$ cat config.mk
export PLATFORM = ihp-sg13g2
export DESIGN_NAME = uart_rx
export DESIGN_NICKNAME = d
export VERILOG_FILES = /design/src/rtl/uart_rx.sv
export SDC_FILE = /design/constraint.sdc
export NUM_CORES = 1
export LEC_CHECK = 0
export ABC_AREA = 1
export BUFFER_PORTS_ARGS = -buffer_cell sg13g2_buf_2
export CORE_MARGIN = 20
export CORE_UTILIZATION = 55
export CTS_CLUSTER_DIAMETER = 40
export DETAILED_ROUTE_END_ITERATION = 16
export GPL_ROUTABILITY_DRIVEN = 0
export GPL_TIMING_DRIVEN = 0
export HOLD_SLACK_MARGIN = 0.1
export PLACE_DENSITY_LB_ADDON = 0.3
export SYNTH_ARGS = -nofsm -noshare
export SYNTH_HDL_FRONTEND = slang
export SYNTH_SLANG_ARGS = --single-unit
$ cat constraint.sdc
create_clock -name i_Clock -period 1.4 [get_ports i_Clock]
set_clock_uncertainty 0.05 [all_clocks]
set_input_delay 0.07 -clock i_Clock [delete_from_list [all_inputs] [get_ports i_Clock]]
set_output_delay 0.07 -clock i_Clock [all_outputs]
set_load 0.05 [all_outputs]
$ cat src/rtl/uart_rx.sv
// 8N1 UART receiver: 2-flop input sync, start-edge hunt, mid-bit sampling, framing check.
// Latency: o_RX_DV about 9.5 bit periods + 3 clocks after the start-bit falling edge.
// No backpressure: o_RX_Byte is overwritten by the next good frame; DV/Frame_Err are 1-cycle pulses.
//
// Ports:
//   i_Clock      system clock, rising edge
//   i_Rst_L      synchronous active-low reset
//   i_RX_Serial  asynchronous serial line, idle high
//   o_RX_DV      1-cycle pulse, o_RX_Byte holds a new byte
//   o_RX_Byte    last correctly framed byte
//   o_Frame_Err  1-cycle pulse, stop bit sampled low
//   o_Busy       high whenever the receiver is not idle
// Optional build macro: UART_RX_MAJORITY_EN (3-sample majority vote at every sample decision).
module uart_rx #(
    parameter int CLKS_PER_BIT = 217
) (
    input  logic       i_Clock,
    input  logic       i_Rst_L,
    input  logic       i_RX_Serial,
    output logic       o_RX_DV,
    output logic [7:0] o_RX_Byte,
    output logic       o_Frame_Err,
    output logic       o_Busy
);
    localparam int             CW   = $clog2(CLKS_PER_BIT);
    localparam logic [CW-1:0]  HALF = CW'((CLKS_PER_BIT - 1) / 2);
    localparam logic [CW-1:0]  LAST = CW'(CLKS_PER_BIT - 1);

    typedef enum logic [2:0] {
        ST_IDLE,
        ST_START,
        ST_DATA,
        ST_STOP,
        ST_WAIT_HIGH
    } state_t;

    state_t          r_state, w_state_nxt;
    logic [CW-1:0]   r_cnt, w_cnt_nxt;
    logic [2:0]      r_idx, w_idx_nxt;
    logic [7:0]      r_shift, w_shift_nxt;
    logic [7:0]      r_byte, w_byte_nxt;
    logic            r_dv, w_dv_nxt;
    logic            r_ferr, w_ferr_nxt;
    logic            r_rx_meta, r_rx_s;
    logic            w_smp;

    // Synchronizer presets high so a reset never looks like a start edge.
    always_ff @(posedge i_Clock) begin
        if (!i_Rst_L) begin
            r_rx_meta <= 1'b1;
            r_rx_s    <= 1'b1;
        end else begin
            r_rx_meta <= i_RX_Serial;
            r_rx_s    <= r_rx_meta;
        end
    end

`ifdef UART_RX_MAJORITY_EN
    // Vote over the last three synchronized samples; one bad clock is outvoted.
    logic [2:0] r_vote;
    always_ff @(posedge i_Clock) begin
        if (!i_Rst_L) r_vote <= 3'b111;
        else          r_vote <= {r_vote[1:0], r_rx_s};
    end
    assign w_smp = (r_vote[0] & r_vote[1]) | (r_vote[0] & r_vote[2]) | (r_vote[1] & r_vote[2]);
`else
    assign w_smp = r_rx_s;
`endif

    always_ff @(posedge i_Clock) begin
        if (!i_Rst_L) begin
            r_state <= ST_IDLE;
            r_cnt   <= '0;
            r_idx   <= '0;
            r_shift <= '0;
            r_byte  <= '0;
            r_dv    <= 1'b0;
            r_ferr  <= 1'b0;
        end else begin
            r_state <= w_state_nxt;
            r_cnt   <= w_cnt_nxt;
            r_idx   <= w_idx_nxt;
            r_shift <= w_shift_nxt;
            r_byte  <= w_byte_nxt;
            r_dv    <= w_dv_nxt;
            r_ferr  <= w_ferr_nxt;
        end
    end

    always_comb begin
        w_state_nxt = r_state;
        w_cnt_nxt   = r_cnt;
        w_idx_nxt   = r_idx;
        w_shift_nxt = r_shift;
        w_byte_nxt  = r_byte;
        w_dv_nxt    = 1'b0;
        w_ferr_nxt  = 1'b0;
        case (r_state)
            ST_IDLE: begin
                w_cnt_nxt = '0;
                w_idx_nxt = '0;
                if (!r_rx_s) w_state_nxt = ST_START;
            end
            ST_START: begin
                // Re-check the line half a bit in so short glitches are rejected.
                if (r_cnt == HALF) begin
                    w_cnt_nxt   = '0;
                    w_idx_nxt   = '0;
                    w_state_nxt = w_smp ? ST_IDLE : ST_DATA;
                end else begin
                    w_cnt_nxt = r_cnt + CW'(1);
                end
            end
            ST_DATA: begin
                if (r_cnt == LAST) begin
                    w_cnt_nxt          = '0;
                    w_shift_nxt[r_idx] = w_smp;
                    if (r_idx == 3'd7) w_state_nxt = ST_STOP;
                    else               w_idx_nxt   = r_idx + 3'd1;
                end else begin
                    w_cnt_nxt = r_cnt + CW'(1);
                end
            end
            ST_STOP: begin
                // Leaving mid-stop-bit lets a back-to-back start edge be caught.
                if (r_cnt == LAST) begin
                    w_cnt_nxt = '0;
                    if (w_smp) begin
                        w_byte_nxt  = r_shift;
                        w_dv_nxt    = 1'b1;
                        w_state_nxt = ST_IDLE;
                    end else begin
                        w_ferr_nxt  = 1'b1;
                        w_state_nxt = ST_WAIT_HIGH;
                    end
                end else begin
                    w_cnt_nxt = r_cnt + CW'(1);
                end
            end
            ST_WAIT_HIGH: begin
                // A held-low line (break) must not produce repeated errors.
                if (r_rx_s) w_state_nxt = ST_IDLE;
            end
            default: w_state_nxt = ST_IDLE;
        endcase
    end

    assign o_RX_DV     = r_dv;
    assign o_RX_Byte   = r_byte;
    assign o_Frame_Err = r_ferr;
    assign o_Busy      = (r_state != ST_IDLE);
endmodule

== Word level (Yosys, flattened, before mapping) ==
Cells that the tools add are included.
Word-level totals
  bits in registers: 34
  input port bits: 3
  word-level logic and storage cells: 59
Cells by class
  add/subtract/negate cells: 2
  $lt $le $gt $ge: 2
  equality and inequality tests: 14
  mux-type cells: 21
  reductions and logical operators: 11
Operators by type and width (count)
  $mux W3: 10
  $pmux W8 S3: 1
  $mux W8: 2
  $pmux W3 S5: 1
  $ne A2 B2 Y1 const B: 7
  $pmux W3 S3: 1
  $reduce_bool A3 Y1: 3
  $add A8 B1 Y8 const B: 1
  $bwmux W8: 1
  $eq A8 B7 Y1 const B: 1
  $eq A8 B8 Y1 const B: 1
  $eq A3 B2 Y1 const B: 2
  $eq A3 B3 Y1 const B: 2
  $reduce_and A3 Y1: 2
  $reduce_and A6 Y1: 1
  $lt A3 B4 Y1 const B: 1
  $reduce_and A4 Y1: 1
  $add A3 B1 Y3 const B: 1
  $demux W1 S3: 1
  $eq A3 B1 Y1 const B: 1
  $ge A3 B1 Y1 const B: 1
  $logic_not A3 Y1: 1
  $mux W1: 3
  $mux W2: 1
  3 further kinds: 3

== Depth between registers and ports, before layout ==
Gate-level depths: netlist (run 1).
  depth in word-level cells: 5
  depth in mapped cells: 11
  depth with buffers taken out: 10

== Worst setup path after synthesis (run 1) ==
Ideal clock, no wire load.
  kind: register -> register
  start point: register r_cnt[6]
  end point: register r_byte[0], in the netlist o_RX_Byte[0]
  setup time: 123 ps
  arrival time: 859 ps
  data required time: 1227 ps
  path slack: 368 ps
  cell stages (with the launch flop): 10
  buffers on the path: 1
  clock period less this slack: 1032 ps
  cell sequence: dfrbpq_1 > nand2_2 > inv_1 > nand2_2 > nor2_2 > inv_4 > nor2_2 > buf_8 > o21ai_1 > a21oi_2
On the way
  word-level cells in the longest chain between the ends: 2
RTL lines
  start, declared: line 38  | logic [CW-1:0] r_cnt, w_cnt_nxt;
  start signal, assigned: line 81  | r_cnt <= w_cnt_nxt;
  $eq A8 B8 Y1: line 126  | if (r_cnt == LAST) begin
  $reduce_and A3 Y1 (no source line)
  end signal, assigned: line 84  | r_byte <= w_byte_nxt;
  end, declared: line 41  | logic [7:0] r_byte, w_byte_nxt;
No other way between the ends.
A chain may end at the register's enable or synchronous reset.

== Worst setup path after layout (run 1) ==
  start point: register r_state[2]
  end point: register r_byte[0], in the netlist o_RX_Byte[0]
On the way
  word-level cells in the longest chain between the ends: 2
RTL lines
  start, declared: line 37  | state_t r_state, w_state_nxt;
  start signal, assigned: line 80  | r_state <= w_state_nxt;
  $eq A3 B2 Y1: line 98  | case (r_state)
  $reduce_and A3 Y1 (no source line)
No other way between the ends.

==> metrics.cfg, run 1 <==
[worst_setup_path]
crit_end = o_RX_Byte[0]$_SDFFE_PN0P_
max_stage_delay_ns = 0.20
r2r_start = r_state[2]$_SDFFE_PN0P_
crit_chain = buf_16 > buf_4 > nor3_2 > nand2_2 > nor2_2 > buf_8 > buf_2 > o21ai_1 > a21oi_2
slowest_stage = dfrbpq_1
r2r-end = o_RX_Byte[0]$_SDFFE_PN0P_
r2r_slack_ns = 0.12
critPathRequiredTime_ns = 1.45
worst-setup-path-type = reg -> reg
start_kind = flop
cp-end-kind = flop
arrival_ns = 1.33
crit_path_max_fanout = 8
reg2reg_depth = 9
worstSetupStartpoint = r_state[2]$_SDFFE_PN0P_

[global_route]
grt-ovfl-total = 0
grt_pass1_vias = 1459
grtUsageTotal_pct = 5.44
grt_pass1_wl_um = 8280
grt_max_degree = 9
antenna_found_initial = 0

[finish]
nFillCells = 273
final_common_cell = nand2_1
mostFrequentLayoutCells = nand2_1 (36), dfrbpq_1 (34), tiehi (34)
syn_to_final_growth_pct = 18.9
antenna_cells = 0
layout-drive-gt1-share_pct = 18.5
finalNonFillerCells = 286
nNetsFinal = 285
fin_area_sq_um = 3900

[power_and_ir_drop]
swShare_pct = 27.7
pwr_density_cell_nw_per_um2 = 694
fin_total_pwr_mw = 2.71
p_leak_nw = 120
combPwrFrac_pct = 28.1
p_int_mw = 1.96
clkPwrFrac_pct = 17.8
irDropWorstVdd_mv = 9.31
seqPwrFrac_pct = 54.1
p_sw_uw = 751

[floorplan]
die_x_um = 117
fp-row-count = 19
tapcell.inserted = 0
dieArea_sq_um = 13700
chipHeight_um = 117
fp.coreArea_sq_um = 5520
ios = 14
start_util_pct = 59.5

[timing]
clock.fmax_mhz = 782
whs_ns = 0.214
worst_slew_pin_slew_ns = 0.206
drv_slew = 0
drv_fanout = 0
min_period_over_period_pct = 91.3
grt_setup_unrepaired = false
setup-violations-final = 0
finalCriticalPeriod_ns = 1.28
hold_viol = 0
slew_headroom_pct = 91.8

[synth]
yosysWarnings = 1
netlist_instances = 215
synth-seq-cells = 34
synth-seq-area-share_pct = 50.7
netlist_area_sq_um = 3280
yosysUniqueCellTypes = 27
syn_avg_cell_area_sq_um = 15.3

[clocking]
root_buffer = buf_4
cts_sinks = 34
worstSkewPairLatency_ns = 0.22
htreeDepth = 3
clock_path_buffers = 2
cts_buffers = 9
cts_tree = done
path_clk_slew_ns = 0.04

[routing]
drtAntennaViolNets = 0
vias_per_cell = 4.92
vias = 1408
drtIter0Drc = 34
first_pass_iters = 4
routed_wl_um = 4890
route.detailed.drc = 0
wl_per_cell_um = 17.1

[place]
dp_cells = 266
dpl.hpwl_um = 3730
port_buffers = 12
placed_cell_area_sq_um = 3670

[run_status]
status = finished, final reports clean

[min_path]
hp-class = reg -> reg

[flow_run]
drv_cap = 0

[critical path: cells and delay by family (launching register included)]
family,cells,cell delay [ns]
and+or+nand+nor,3,0.32
DFF,1,0.20
buffers and inverters,4,0.42
AOI/OAI and AO/OA,2,0.17
[area by class of cell]
class                   instances  area [sq um]  share of cell area [%]
plain buffers                   6           105                    2.70
clock buffers                   9           131                    3.35
repair buffers                 23           216                    5.53
flip-flops and latches         34          1670                    42.7
multi-input cells             147          1330                    34.2
tie cells                      34           247                    6.33
inverters                      27           171                    4.37
clock inverters                 6          32.7                   0.837
[metrics by stage]
| step | setup slack (ns) | utilization [%] | setup TNS, ns |
|---|---|---|---|
| 2_1_floorplan | 0.368 | - | 0 |
| 3_3_place_gp | 0.242 | 65.8 | 0 |
| 3_5_place_dp | -0.199 | 66.6 | -0.873 |
| 4_1_cts | 0.0633 | 70.4 | 0 |
| 5_1_grt | 0.0388 | 70.7 | 0 |
| 6_report | 0.121 | 70.7 | 0 |
[sequential cells by signal (all words and copies together) (netlist names)]
| register | count |
|---|---|
| r_shift | 8 |
| o_Frame_Err | 1 |
| r_rx_meta | 1 |
| r_rx_s | 1 |
| r_state | 3 |
| o_RX_Byte | 8 |
| r_idx | 3 |
| o_RX_DV | 1 |
| r_cnt | 8 |
[worst min-delay path by stage]
stage	from	end	slack (ns)	cells after the start
6_report	r_rx_meta$_SDFF_PN1_	r_rx_s$_SDFF_PN1_	0.21	1
5_1_grt	r_rx_meta$_SDFF_PN1_	r_rx_s$_SDFF_PN1_	0.23	1
4_1_cts	r_rx_meta$_SDFF_PN1_	r_rx_s$_SDFF_PN1_	0.22	1
3_5_place_dp	i_RX_Serial	r_rx_meta$_SDFF_PN1_	0.19	2
3_3_place_gp	i_RX_Serial	r_rx_meta$_SDFF_PN1_	0.18	2
2_1_floorplan	i_RX_Serial	r_rx_meta$_SDFF_PN1_	0.12	1
[routing by layer]
metal	part of all wire, %	up-vias	GRT usage, %	routed length [um]
Metal2	55	572	14.1	2690
Metal1	-	818	-	-
Metal3	42	18	8.38	2080
Metal5	0	-	0	0
Metal4	2.6	0	0	129
[what timing repair did]
| action | 4_1_cts | 5_1_grt |
|---|---|---|
| hold endpoints to repair | 2 | 0 |
| setup buffers | 1 | 2 |
| cloned | 0 | 0 |
| setup endpoints to repair | 6 | 6 |
| gates resized for setup | 2 | 1 |
| hold buffers | 2 | 0 |
| pin swaps | 1 | 3 |
[cells by family after synthesis]
logic type,Yosys count,share of synthesized area (%)
AOI/OAI and AO/OA,36,10.6
xor gates and xnor gates,6,2.65
buffers and inverters,33,8.40
DFF,34,50.7
other,1,0.221
and+or+nand+nor,105,27.4
[power by group through the flow]
stage	combinational (mW)	sequential, mW	clock, mW
after floorplan	0.600	1.47	0
after global placement	0.712	1.48	0
after detailed placement	0.739	1.48	0
after CTS	0.748	1.47	0.496
after global routing	0.853	1.47	0.540
final	0.760	1.47	0.481
[synth_stat cells]
| master | n | share of area, % |
|---|---|---|
| nand2_2 | 9 | 3.0 |
| buf_16 | 1 | 1.4 |
| buf_4 | 1 | 0.44 |
| dfrbpq_1 | 34 | 51 |
| and2_1 | 1 | 0.28 |
| nor2b_1 | 5 | 1.4 |
| nor3_1 | 5 | 1.4 |
| inv_2 | 3 | 0.66 |
| nor3_2 | 2 | 1.0 |
| nor2_2 | 8 | 2.7 |
| inv_8 | 1 | 0.55 |
| a21oi_1 | 20 | 5.5 |
| a21oi_2 | 3 | 1.3 |
| inv_4 | 1 | 0.33 |
| inv_1 | 22 | 3.6 |
| nor2_1 | 20 | 4.4 |
| xnor2_1 | 2 | 0.88 |
| xor2_1 | 4 | 1.8 |
| tiehi | 1 | 0.22 |
| nand2b_1 | 4 | 1.1 |
| a21o_1 | 1 | 0.39 |
| and3_1 | 1 | 0.39 |
| buf_1 | 3 | 0.66 |
| nand3_1 | 14 | 3.9 |
| o21ai_1 | 12 | 3.3 |
| buf_8 | 1 | 0.72 |
| nand2_1 | 36 | 8.0 |
Note: power is estimated with default switching activity, not from simulation.
==> run 2: changes to the inputs <==
--- a/config.mk
+++ b/config.mk
@@ -9,6 +9,7 @@
 export BUFFER_PORTS_ARGS = -buffer_cell sg13g2_buf_2
 export CORE_MARGIN = 20
 export CORE_UTILIZATION = 55
+export CTS_BUF_LIST = sg13g2_buf_16
 export CTS_CLUSTER_DIAMETER = 40
 export DETAILED_ROUTE_END_ITERATION = 16
 export GPL_ROUTABILITY_DRIVEN = 0
==> run 2 against run 1 <==
Clock-buffer cell count did not move. Power rose by 30%. Combinational power barely moved. Fmax fell by 4.3%. Critical path depth did not move. Sequential cell count did not move. Clock power rose to 2.7 times the previous value. Sequential share of layout area fell by 2.8 points. Global-route usage rose by 0.096 points. Register-to-register slack got worse by 0.06 ns. Critical endpoint unchanged. Largest cell class unchanged.
==> metrics.cfg, run 2 (same netlist as run 1, synthesis figures left out) <==
[worst_setup_path]
worst-setup-path-type = reg -> reg
cp-end-kind = flop
critPathRequiredTime_ns = 1.38
reg2reg_depth = 9
arrival_ns = 1.32
crit_path_max_fanout = 8
start_kind = flop

[global_route]
grt_pass1_wl_um = 8480
grt_max_degree = 9
grt_pass1_vias = 1487
grt-ovfl-total = 0
grt_use_metal2_pct = 13.7
grtUsageTotal_pct = 5.53
grtUsagemetal4_pct = 0.308
grt-busiest-layer = Metal2
grt_util_metal3_pct = 8.77
antenna_found_initial = 0

[floorplan]
chipHeight_um = 117
die_x_um = 117
ios = 14
tapcell.inserted = 0
start_util_pct = 59.5
fp-row-count = 19
dieArea_sq_um = 13700
fp.coreArea_sq_um = 5520

[finish]
nNetsFinal = 285
finalNonFillerCells = 286
syn_to_final_growth_pct = 27.1
antenna_cells = 0
layout-drive-gt1-share_pct = 18.5
mostFrequentLayoutCells = nand2_1 (36), dfrbpq_1 (34), tiehi (34)
final_common_cell = nand2_1
nFillCells = 243

[clocking]
htreeDepth = 3
path_clk_slew_ns = 0.02
cts_tree = done
clock_path_buffers = 2
root_buffer = buf_16
worstSkewPairLatency_ns = 0.16
cts_sinks = 34
cts_buffers = 9

[routing]
vias_per_cell = 5.05
route.detailed.drc = 0
drtAntennaViolNets = 0
drtIter0Drc = 45
wl_per_cell_um = 17.5
first_pass_iters = 4
vias = 1443
routed_wl_um = 5000

[timing]
worst_slew_pin_slew_ns = 0.205
min_period_over_period_pct = 95.5
hold_viol = 0
drv_slew = 0
setup-violations-final = 0
drv_fanout = 0
clock.fmax_mhz = 748
finalCriticalPeriod_ns = 1.34
slew_headroom_pct = 91.8

[place]
port_buffers = 12
dpl.hpwl_um = 3730
dp_cells = 266

[power_and_ir_drop]
swShare_pct = 24.7
irDropWorstVdd_mv = 7.85
combPwrFrac_pct = 21.6
p_leak_nw = 114
p_int_mw = 2.65
fin_total_pwr_mw = 3.52
clkPwrFrac_pct = 36.6
p_sw_uw = 868
pwr_density_cell_nw_per_um2 = 844
seqPwrFrac_pct = 41.8

[min_path]
hp-class = reg -> reg
min_path_cells = 1

[run_status]
status = finished, final reports clean

[flow_run]
drv_cap = 0

[run 2: power groups by stage]
stage / Combinational (mW) / Clock [mW] / Sequential, mW
final: 0.760 / 1.29 / 1.47
after global routing: 0.852 / 1.35 / 1.48
after CTS: 0.754 / 1.30 / 1.47
after detailed placement: 0.739 / 0 / 1.48
after global placement: 0.712 / 0 / 1.48
after floorplan: 0.600 / 0 / 1.47
[run 2: path summary, 6_finish.rpt]
| path | from | to | slack (ns) |
|---|---|---|---|
| worst max register to register | r_state[2]$_SDFFE_PN0P_ | o_RX_Byte[0]$_SDFFE_PN0P_ | 0.06 |
| worst min-delay path | r_rx_meta$_SDFF_PN1_ | r_rx_s$_SDFF_PN1_ | 0.21 |
| worst max-delay path | r_state[2]$_SDFFE_PN0P_ | o_RX_Byte[0]$_SDFFE_PN0P_ | 0.06 |
| worst min register to register | r_rx_meta$_SDFF_PN1_ | r_rx_s$_SDFF_PN1_ | 0.21 |
[run 2: timing repair]
item | in CTS | in global routing
pin swaps | 1 | 3
gates resized for setup | 2 | 0
hold buffers | 2 | 0
endpoints found under the setup margin | 6 | 2
gates cloned | 0 | 0
hold endpoints to repair | 2 | 0
setup buffers | 1 | 2
[run 2: layout make-up]
type / instances / area (sq um) / area share [%]
Timing Repair Buffer: 23 / 210 / 5.04
Inverter: 27 / 171 / 4.09
Sequential cell: 34 / 1670 / 39.9
Clock inverter: 6 / 32.7 / 0.783
Multi-Input combinational cell: 147 / 1330 / 32.0
Tie cell: 34 / 247 / 5.91
Buffer: 6 / 105 / 2.52
Clock buffer: 9 / 408 / 9.78
[run 2: per-layer routing]
metal / up-vias / wire length (um) / part of all wire (%)
Metal1: 815 / - / -
Metal2: 604 / 2760 / 55
Metal3: 24 / 2100 / 42
Metal4: 0 / 142 / 2.8
Metal5: - / 0 / 0
[run 2: critical path: stages, from the launching register on]
cell and delay (ns):
dfrbpq_1 0.20, buf_16 0.09, buf_2 0.14, nor3_2 0.16, nand2_2 0.10, nor2_2 0.10
buf_8 0.09, buf_2 0.13, o21ai_1 0.10, a21oi_2 0.07
[run 2: per-stage QoR]
stage          hold WS (ns)  instance area, sq um  util (%)  worst slack [ns]  TNS [ns]
2_1_floorplan         0.117                  3520         -             0.368         0
3_3_place_gp          0.183                  3630      65.8             0.242         0
3_5_place_dp          0.187                  3670      66.6            -0.199    -0.873
4_1_cts               0.216                  4160      75.4            0.0743         0
5_1_grt               0.223                  4170      75.7          -0.00761  -0.00761
6_report              0.214                  4170      75.7            0.0634         0
==> run 3: changes to the inputs <==
--- a/config.mk
+++ b/config.mk
@@ -5,7 +5,6 @@
 export SDC_FILE = /design/constraint.sdc
 export NUM_CORES = 1
 export LEC_CHECK = 0
-export ABC_AREA = 1
 export BUFFER_PORTS_ARGS = -buffer_cell sg13g2_buf_2
 export CORE_MARGIN = 20
 export CORE_UTILIZATION = 55
==> run 3 against run 2 <==
Power is 22% lower. Critical path type unchanged. First-iteration DRC count grew to 3.2 times the previous value. Area after synthesis is 4.9% lower. Utilization is 0.66 points higher. Fmax is 1.6% lower. Non-clock buffer count is 7 higher. Largest power group unchanged. Clock-buffer cell count stayed put. Register-to-register slack worse by 0.02 ns. Critical path depth is 1 lower. Sequential share of layout area is 0.76 points higher.
==> metrics.cfg, run 3 <==
[clocking]
htreeDepth = 3
path_clk_slew_ns = 0.02
root_buffer = buf_16
clock_path_buffers = 2
cts_tree = done
worstSkewPairLatency_ns = 0.16
cts_sinks = 34
cts_buffers = 9

[worst_setup_path]
cp-end-kind = flop
cp.depth = 8
critPathRequiredTime_ns = 1.39
reg2reg_depth = 8
timing.critical_path.buf_inv = 3
start_kind = flop
max_stage_delay_ns = 0.18
worst-setup-path-type = reg -> reg
r2r_start = r_state[2]$_SDFFE_PN0P_
worstSetupStartpoint = r_state[2]$_SDFFE_PN0P_
arrival_ns = 1.35
crit_path_max_fanout = 8
path_delay_family = simple AND/OR/NAND/NOR gates
slowest_stage = dfrbpq_1
crit_chain = buf_2 > buf_2 > nand2b_2 > buf_1 > nor3_2 > nand3_1 > nor2_1 > mux2_1
cpMostUsedCell = buf_2

[floorplan]
tapcell.inserted = 0
fp-row-count = 19
ios = 14
start_util_pct = 58.0
dieArea_sq_um = 13300
fp.coreArea_sq_um = 5380
die_x_um = 115
chipHeight_um = 115

[power_and_ir_drop]
combPwrFrac_pct = 3.7
irDropWorstVdd_mv = 2.59
pwr_density_cell_nw_per_um2 = 665
swShare_pct = 15.7
p_sw_uw = 428
p_int_mw = 2.30
fin_total_pwr_mw = 2.73
seqPwrFrac_pct = 48.9
p_leak_nw = 110
clkPwrFrac_pct = 47.4

[synth]
synth_top_area_share_pct = 53.4
yosysTopAreaCell = dfrbpq_1
yosysUniqueCellTypes = 28
yosysWarnings = 1
syn_avg_cell_area_sq_um = 17.0
synth-seq-area-share_pct = 53.4
netlist_area_sq_um = 3120
synth_most_common_cell = dfrbpq_1
netlist_instances = 184
synth_area_leaders = dfrbpq_1 (53%), mux2_1 (4.7%), nand2_1 (4.2%)
synth-seq-cells = 34
synth_top_flop_cell = dfrbpq_1
synthTopCellsByCount = dfrbpq_1 (34), nand2_1 (18), nor2_1 (18), a21oi_1 (13)

[timing]
slew_headroom_pct = 87.9
min_period_over_period_pct = 97.1
hold_viol = 0
drv_fanout = 0
worst_slew_pin_slew_ns = 0.303
setup-violations-final = 0
whs_ns = 0.163
drv_slew = 0
finalCriticalPeriod_ns = 1.36
clock.fmax_mhz = 736

[place]
dpl.hpwl_um = 3600
port_buffers = 12
dp_cells = 237

[global_route]
grt-ovfl-total = 0
grt_pass1_vias = 1439
antenna_found_initial = 0
grtUsageTotal_pct = 5.94
grt_max_degree = 9
grt_pass1_wl_um = 8830

[routing]
drtIter0Drc = 142
vias = 1495
first_pass_iters = 4
vias_per_cell = 5.73
wl_per_cell_um = 21.3
routed_wl_um = 5570
drtAntennaViolNets = 0
route.detailed.drc = 0

[run_status]
status = finished, final reports clean

[min_path]
min_path_cells = 3
min_from = i_Rst_L
hp-class = in -> reg

[finish]
syn_to_final_growth_pct = 31.5
final_common_cell = tiehi
antenna_cells = 0
layout-drive-gt1-share_pct = 15.3
finalNonFillerCells = 261
nNetsFinal = 260
mostFrequentLayoutCells = tiehi (34), dfrbpq_1 (32), nor2_1 (18), buf_2 (18), nand2_1 (16)

[flow_run]
drv_cap = 0

-- run 3: cell families (layout without fill, tap and decap cells) --
family	after synthesis	after routing	share of synthesized area, %
xor gates and xnor gates	7	7	3.26
and+or+nand+nor	94	94	27.3
buffers and inverters	16	60	3.78
DFF	34	34	53.4
AOI/OAI and AO/OA	24	24	7.44
muxes	8	8	4.65
other	1	34	0.233
-- run 3: layout make-up --
| class | count | area [sq um] |
|---|---|---|
| flip-flops and latches | 34 | 1670 |
| multi-input cells | 133 | 1360 |
| plain buffers | 7 | 68.9 |
| tie cells | 34 | 247 |
| repair buffers | 29 | 267 |
| inverters | 9 | 49.0 |
| clock inverters | 6 | 32.7 |
| fillers | 216 | 1270 |
| clock buffers | 9 | 408 |
-- run 3: worst paths after layout --
path                             endpoint  slack [ns]
setup reg to reg  r_shift[1]$_SDFFE_PN0P_        0.04
setup / recovery  r_shift[1]$_SDFFE_PN0P_        0.04
hold reg to reg         r_rx_s$_SDFF_PN1_        0.22
hold / removal    r_shift[1]$_SDFFE_PN0P_        0.16
-- run 3: metrics by stage --
step	setup TNS (ns)	setup WS, ns	cell area, sq um	utilization (%)
final	0	0.0412	4100	76.3
after global routing	-0.0381	-0.0209	4100	76.3
after CTS	0	0.00227	4050	75.2
after detailed placement	-1.99	-0.289	3530	65.6
after global placement	-0.737	-0.0973	3470	64.5
after floorplan	0	0.130	3360	-
-- run 3: per-layer routing --
metal | global-route usage [%] | up-vias | wire [um]
Metal1 | - | 768 | -
Metal2 | 16.5 | 690 | 3180
Metal3 | 8.29 | 37 | 2220
Metal4 | 0.0352 | 0 | 168
Metal5 | 0 | - | 0
-- run 3: what timing repair did --
action	4_1_cts	5_1_grt
setup buffers	6	2
gates resized for setup	4	10
pin swaps	3	4
hold buffers	1	0
endpoints found under the setup margin	12	15
endpoints found under the hold margin	1	0
-- run 3: power groups by stage --
stage / combinational [mW] / clock (mW) / sequential, mW
2_1_floorplan: 0.0711 / 0 / 1.34
3_3_place_gp: 0.0868 / 0 / 1.34
3_5_place_dp: 0.0904 / 0 / 1.34
4_1_cts: 0.0955 / 1.31 / 1.33
5_1_grt: 0.111 / 1.35 / 1.34
6_report: 0.101 / 1.30 / 1.34
-- run 3: worst register-to-register path: cells and delay by family (launching register included) --
kind                   cells  stage delay [ns]
AND/OR/NAND/NOR            4             0.52
buffers and inverters      3             0.31
flip-flops                 1             0.18
multiplexers               1             0.17
